[src/rtl/scratch_video_pkg.sv]
// Shared definitions for the scratch core video path.
//   mode_e   : pattern select codes carried through the generator pipeline
//   PIPE_DLY : pixel-clock-enable latency from timer inputs to RGB output
//   FRAME_W  : width of the free-running frame counter
package scratch_video_pkg;

  typedef enum logic [1:0] {
    MODE_GRID  = 2'd0,
    MODE_BARS  = 2'd1,
    MODE_CHECK = 2'd2,
    MODE_GRAD  = 2'd3
  } mode_e;

  localparam int PIPE_DLY = 3;
  localparam int FRAME_W  = 8;

endpackage

[src/rtl/jtframe_ram.sv]
// Palette-style RAM with an independent write port and a registered read port.
//   clk     : clock for both ports
//   cen     : read enable; q only updates on clk edges where cen is high
//   rd_addr : read address
//   q       : registered read data (old contents on same-address write)
//   we      : write strobe, honoured on every clk edge regardless of cen
//   wr_addr : write address
//   data    : write data
// Contents are not reset.
module jtframe_ram #(
  parameter int dw      = 8,
  parameter int aw      = 10,
  parameter     synfile = ""
) (
  input  logic          clk,
  input  logic          cen,
  input  logic [aw-1:0] rd_addr,
  output logic [dw-1:0] q,
  input  logic          we,
  input  logic [aw-1:0] wr_addr,
  input  logic [dw-1:0] data
);

  logic [dw-1:0] mem [0:(1<<aw)-1];

  // Preload image, when given, is attached by the implementation flow's
  // memory initialisation step; otherwise power-up contents are undefined.
  if (synfile != "") begin : g_preload
  end

  // Both updates are non-blocking, so a read of the address being written
  // in the same cycle returns the previous contents.
  always_ff @(posedge clk) begin
    if (we)  mem[wr_addr] <= data;
    if (cen) q <= mem[rd_addr];
  end

endmodule

[src/rtl/scratch_pattern_gen.sv]
// Multi-mode test-pattern generator for the scratch core video path.
//   clk, rst        : 48 MHz clock, asynchronous active-low reset
//   pxl_cen         : pixel clock enable; the whole pixel pipeline advances on it
//   H, V            : horizontal / vertical counters from the video timer
//   LHBL, LVBL      : active-low blanking from the video timer
//   mode_in         : pattern select (grid, bars, checker, gradient), frame-latched
//   scroll_en       : per-frame horizontal scroll enable, frame-latched
//   pal_we/addr/din : palette write port {blue, green, red}, any clk
//   red/green/blue  : pixel colour, zero while blanked
//   LHBL_dly/LVBL_dly : blanking aligned with the colour outputs
//   frame_cnt       : frames seen since reset (LVBL falling edges)
module scratch_pattern_gen
  import scratch_video_pkg::*;
#(
  parameter int CW      = 4,
  parameter int TILE    = 4,
  parameter     SYNFILE = ""
) (
  input  logic               clk,
  input  logic               rst,
  input  logic               pxl_cen,
  input  logic [8:0]         H,
  input  logic [8:0]         V,
  input  logic               LHBL,
  input  logic               LVBL,
  input  logic [1:0]         mode_in,
  input  logic               scroll_en,
  input  logic               pal_we,
  input  logic [7:0]         pal_addr,
  input  logic [3*CW-1:0]    pal_din,
  output logic [CW-1:0]      red,
  output logic [CW-1:0]      green,
  output logic [CW-1:0]      blue,
  output logic               LHBL_dly,
  output logic               LVBL_dly,
  output logic [FRAME_W-1:0] frame_cnt
);

  function automatic logic [CW-1:0] fill(input logic b);
    return {CW{b}};
  endfunction

  // Zero-extended so the largest tile size can still take four index bits.
  function automatic logic [7:0] grid_addr(input logic [7:0] x, input logic [7:0] y);
    logic [8:0] xe;
    logic [8:0] ye;
    xe = {1'b0, x};
    ye = {1'b0, y};
    return {ye[TILE+3:TILE], xe[TILE+3:TILE]};
  endfunction

  function automatic logic [3*CW-1:0] direct_rgb(input mode_e m, input logic [7:0] x,
                                                 input logic [7:0] y, input logic [7:0] f);
    logic [3*CW-1:0] c;
    c = '0;
    case (m)
      MODE_BARS:  c = {fill(x[7]), fill(x[6]), fill(x[5])};
      MODE_CHECK: c = {3{fill(x[TILE] ^ y[TILE])}};
      MODE_GRAD:  c = {f[7-:CW], y[7-:CW], x[7-:CW]};
      default:    c = '0;
    endcase
    return c;
  endfunction

  mode_e               mode_r;
  logic                scroll_r;
  logic                lvbl_last;
  logic [7:0]          hx;
  logic [7:0]          vy;
  mode_e               mode_p0, mode_p1;
  logic [7:0]          addr_p0;
  logic [3*CW-1:0]     rgb_p0, rgb_p1;
  logic [3*CW-1:0]     pal_q;
  logic [3*CW-1:0]     pix_p2;
  logic [PIPE_DLY-1:0] lhbl_sr, lvbl_sr;
  logic                unused_hv;

  assign unused_hv = H[8] ^ V[8];

  // Frame boundary: mode/scroll only change here, so a frame is never mixed.
  always_ff @(posedge clk or negedge rst) begin
    if (!rst) begin
      frame_cnt <= '0;
      mode_r    <= MODE_GRID;
      scroll_r  <= 1'b0;
      lvbl_last <= 1'b0;
    end else if (pxl_cen) begin
      lvbl_last <= LVBL;
      if (lvbl_last && !LVBL) begin
        frame_cnt <= frame_cnt + 1'b1;
        mode_r    <= mode_e'(mode_in);
        scroll_r  <= scroll_en;
      end
    end
  end

  assign hx = H[7:0] + (scroll_r ? frame_cnt : 8'd0);
  assign vy = V[7:0];

  jtframe_ram #(
    .dw      (3*CW),
    .aw      (8),
    .synfile (SYNFILE)
  ) u_pal (
    .clk     (clk),
    .cen     (pxl_cen),
    .rd_addr (addr_p0),
    .q       (pal_q),
    .we      (pal_we),
    .wr_addr (pal_addr),
    .data    (pal_din)
  );

  // Blanking is judged on the stage-2 copy so it lands with the same pixel.
  assign pix_p2 = (lhbl_sr[PIPE_DLY-2] && lvbl_sr[PIPE_DLY-2]) ?
                  ((mode_p1 == MODE_GRID) ? pal_q : rgb_p1) : '0;

  always_ff @(posedge clk or negedge rst) begin
    if (!rst) begin
      mode_p0 <= MODE_GRID;
      addr_p0 <= '0;
      rgb_p0  <= '0;
      mode_p1 <= MODE_GRID;
      rgb_p1  <= '0;
      red     <= '0;
      green   <= '0;
      blue    <= '0;
      lhbl_sr <= '0;
      lvbl_sr <= '0;
    end else if (pxl_cen) begin
      // S1: effective coordinates -> palette address and direct colour
      mode_p0 <= mode_r;
      addr_p0 <= grid_addr(hx, vy);
      rgb_p0  <= direct_rgb(mode_r, hx, vy, frame_cnt);
      // S2: palette RAM read in flight, direct colour delayed to match
      mode_p1 <= mode_p0;
      rgb_p1  <= rgb_p0;
      // S3: source select, blanking, output register
      {blue, green, red} <= pix_p2;
      lhbl_sr <= {lhbl_sr[PIPE_DLY-2:0], LHBL};
      lvbl_sr <= {lvbl_sr[PIPE_DLY-2:0], LVBL};
    end
  end

  assign LHBL_dly = lhbl_sr[PIPE_DLY-1];
  assign LVBL_dly = lvbl_sr[PIPE_DLY-1];

endmodule

[config.mk]
export PLATFORM = ihp-sg13g2
export DESIGN_NAME = scratch_pattern_gen
export DESIGN_NICKNAME = d
export VERILOG_FILES = /design/src/rtl/scratch_video_pkg.sv /design/src/rtl/jtframe_ram.sv /design/src/rtl/scratch_pattern_gen.sv
export SDC_FILE = /design/constraint.sdc
export NUM_CORES = 2
export LEC_CHECK = 0
export ABC_AREA = 1
export BUFFER_PORTS_ARGS = -buffer_cell sg13g2_buf_1
export CAP_MARGIN = 20
export CORE_UTILIZATION = 42
export DETAILED_ROUTE_END_ITERATION = 8
export GPL_TIMING_DRIVEN = 0
export PLACE_DENSITY = 0.64
export SLEW_MARGIN = 5
export SYNTH_ARGS = -nofsm -noshare
export SYNTH_HDL_FRONTEND = slang
export SYNTH_SLANG_ARGS = --single-unit
[constraint.sdc]
create_clock -name clk -period 1.95 [get_ports clk]
set_clock_uncertainty 0.05 [all_clocks]
set_input_delay 0.2925 -clock clk [delete_from_list [all_inputs] [get_ports clk]]
set_output_delay 0.2925 -clock clk [all_outputs]
set_load 0.02 [all_outputs]
==> metrics.md <==
| Metric | Value |
|---|---|
| Cells after synthesis | `18,200` |
| Avg Cell Area, Syn | `16.2 µm²` |
| Worst skew pair latency | `0.62 ns` |
| Max transition margin | `55.9%` |
| LEAKAGE | `22,700 nW` |
| WHS | `0.235 ns` |
| CTS Sinks | `3,149` |
| DRT Wirelength | `1830 mm` |
| Post-layout util | `54.1%` |
| Routed length per instance | `75.6 µm` |
| Ports | `69` |
| Unrepaired setup endpoints after global routing | `true` |
| Tapcells | `0` |
| All-Layer GR Usage | `29.2%` |
| Die W | `871 µm` |
| Synth warn | `1` |
| Max Cap Viol | `0` |
| Wire length on Metal2 | `519 mm` |
| Fmax | `276 MHz` |
| Sequential fraction of the synthesis area | `52.5%` |
| Storage cell area | `154,000 µm²` |
| Setup ws final | `-1.68 ns` |
| # rows | `220` |
| GPL Wtd Cong | `0.758` |
| Pre-antenna DRT Iters | `9` |
| Area grow syn2layout | `27.9%` |
| Worst-margin pin slew | `1.11 ns` |
| Critical path capture point type | `flip-flop` |
| Core footprint | `695,000 µm²` |
| Multi-input gate area | `104,000 µm²` |
| # DRC | `0` |
| Largest net degree at the start of global routing | `17` |
| Syn Std Cell Area | `294,000 µm²` |
| Status | `finished with violations` |
| Fin nets | `23,900` |
| CTS tree | `built` |
| Top FF cell, synth | `dfrbpq_1` |
| Global route overflow | `0` |
| Max-fanout violation count | `54` |
| Inserted Clock Buffers | `463` |
| Setup TNS | `-151.47 ns` |
| Root Driver | `buf_16` |
| Netlist cell types | `33` |
| Die Area | `759,000 µm²` |
| Metal4 WL | `445 mm` |
| Non-Filler Instances | `24,200` |
| CTS clk-pin slew, worst paths | `0.03 ns` |
| CP Launch Type | `flip-flop` |
| FF+latch count, synth | `3,149` |
| Tightest Hold Check Type | `flip-flop to flip-flop` |
| Setup Viol. Count Final | `1,347` |
| Fin. max-slew vios | `0` |
| Failing checks | `fanout limit, setup timing` |
| Antenna violations before repair | `172` |
| Arr. time, crit path | `4.02 ns` |
| Inst Count DP | `23,000` |
| Initial Utilization | `42.3%` |
| First-pass GRT wire length | `2180 mm` |
| Final worst path period need | `3.63 ns` |
| CP Max Fanout | `9` |
| Final Cycle Share | `186%` |
| Share of cells above drive strength 1 | `12.9%` |
| Vias per inst | `8.15` |
| Fin. Hold Viols | `0` |
| FF-to-FF setup slack | `-1.68 ns` |
| Via count | `197,000` |
| Post-DP HPWL | `1470 mm` |
| Metal3 WL | `673 mm` |
| Die height | `871 µm` |
| Worst vdd ir | `79,000 µV` |
| Worst EP required | `2.34 ns` |
| PD cells | `762 nW/µm²` |
| CTS Buffer Depth | `4` |
| DRT iter0 DRCs | `44,200` |
| H-tree levels | `6` |
| Fill cell count | `38,100` |
| Critical path class | `flip-flop to flip-flop` |
| Port Buffers | `53` |
| Vias in the first global route | `155,000` |
| DRT antenna net count | `0` |
## layout make-up
cell class	instances	area share, %
antenna	321	0.465
buffer	1908	9.42
clock buffer	517	6.24
clock inverter	2	0.00338
inverter	844	1.25
multi-input combinational	12300	27.6
sequential	3149	41.0
tie	3084	5.95
timing repair buffer	2104	8.06
## cell usage after synthesis (10+ instances only)
library cell / count / area [µm²]
buf_16: 81 / 3670
xnor2_1: 11 / 160
a22oi_1: 10 / 108
nand2b_1: 737 / 6690
inv_1: 828 / 4510
nand2_2: 14 / 152
nor2_2: 13 / 142
nand2_1: 4429 / 32100
dfrbpq_1: 3149 / 154000
buf_4: 764 / 11100
nor3_1: 66 / 599
buf_2: 163 / 1480
o21ai_1: 3871 / 35100
nand3b_1: 71 / 902
nor2b_1: 12 / 109
buf_8: 539 / 12700
inv_2: 10 / 72.6
buf_1: 366 / 2660
nand3_1: 1939 / 17600
nor2_1: 244 / 1770
a21oi_1: 804 / 7290
a21o_1: 10 / 127
## final timing paths
path / from / endpoint / cells after the start
setup / recovery: addr_p0[3] / u_pal.q[2] / 17
hold / removal: u_pal.mem[165][2] / u_pal.mem[165][2] / 2
setup reg to reg: addr_p0[3] / u_pal.q[2] / 17
hold reg to reg: u_pal.mem[165][2] / u_pal.mem[165][2] / 2
max in group asynchronous: rst / mode_r[0] / 5
min in group asynchronous: rst / addr_p0[6] / 2
## timing repair
action / in CTS / in global routing
endpoints found under the setup margin: 746 / 75
resized for setup: 1443 / 537
hold buffers: 27 / 0
pin swaps: 231 / 271
gates cloned: 0 / 0
hold endpoints to repair: 47 / 0
setup buffers: 133 / 175
## state kept, by name, indices dropped and copies added (netlist names), 3 cells and up
signal / cells
u_pal.mem: 3072
rgb_p0: 12
rgb_p1: 12
u_pal.q: 12
addr_p0: 8
frame_cnt: 8
blue: 4
green: 4
red: 4
lhbl_sr: 3
lvbl_sr: 3
## logic make-up (layout without fill, tap and decap cells)
family | after synthesis | after routing | synth area share (%)
AND/OR/NAND/NOR | 7537 | 7537 | 20.5
AO/OA/AOI/OAI | 4699 | 4699 | 14.5
flip-flops | 3149 | 3149 | 52.5
buffers and inverters | 2757 | 5375 | 12.3
XOR/XNOR | 13 | 13 | 0.0642
multiplexers | 7 | 7 | 0.0432
other | 1 | 3405 | 0.00247
## power by group
part           total [mW]  internal [mW]  switching (mW)
logic                 132           37.5            94.2
clock network        60.8           38.5            22.4
registers            93.7           92.1            1.59
## through the flow
| step | setup WS (ns) | power, mW | cell area, µm² |
|---|---|---|---|
| 2_1_floorplan | 0.593 | 127 | 316000 |
| 3_3_place_gp | -1.64 | 179 | 317000 |
| 3_5_place_dp | -4.03 | 197 | 332000 |
| 4_1_cts | -1.30 | 264 | 367000 |
| 5_1_grt | -1.44 | 275 | 375000 |
| 6_report | -1.68 | 286 | 376000 |
## cells in the final DEF, fill, tap and decap left out, types with 2 or more instances in the layout
cell type,synthesis,final
a21o_1,10,10
a21oi_1,804,784
a21oi_2,4,24
a22oi_1,10,10
antennanp,0,321
buf_1,366,1577
buf_16,81,943
buf_2,163,301
buf_4,764,869
buf_8,539,812
dfrbpq_1,3149,3145
dfrbpq_2,0,4
dlygate4sd3_1,0,27
inv_1,828,829
inv_2,10,10
inv_4,3,4
inv_8,3,2
mux2_1,7,7
nand2_1,4429,4385
nand2_2,14,58
nand2b_1,737,737
nand3_1,1939,1939
nand3b_1,71,71
nor2_1,244,236
nor2_2,13,21
nor2b_1,12,12
nor2b_2,3,3
nor3_1,66,59
nor3_2,6,13
o21ai_1,3871,3871
tiehi,1,3084
xnor2_1,11,11
xor2_1,2,2
## metal layers
layer   share of wire (%)  GRT usage [%]  up-vias
Metal4                 24           18.6    11100
Metal1                  -              -    71200
Metal2                 28           49.7    88800
Metal5                 10           6.41        -
Metal3                 37           43.7    26000
## critical path, stage by stage (launching register included)
cell and delay, ns:
dfrbpq_2 0.19, buf_8 0.09, buf_8 0.09, buf_16 0.09, buf_8 0.08, buf_4 0.21, buf_8 0.17, buf_4 0.24
buf_8 0.20, buf_8 0.18, nand2_1 0.13, nand3_1 0.08, nand3_1 0.21, nand3_1 0.14, nand3_1 0.38, nand3_1 0.37
nand3_1 0.41, nand2_1 0.08
(Power assumes the default switching activity.)
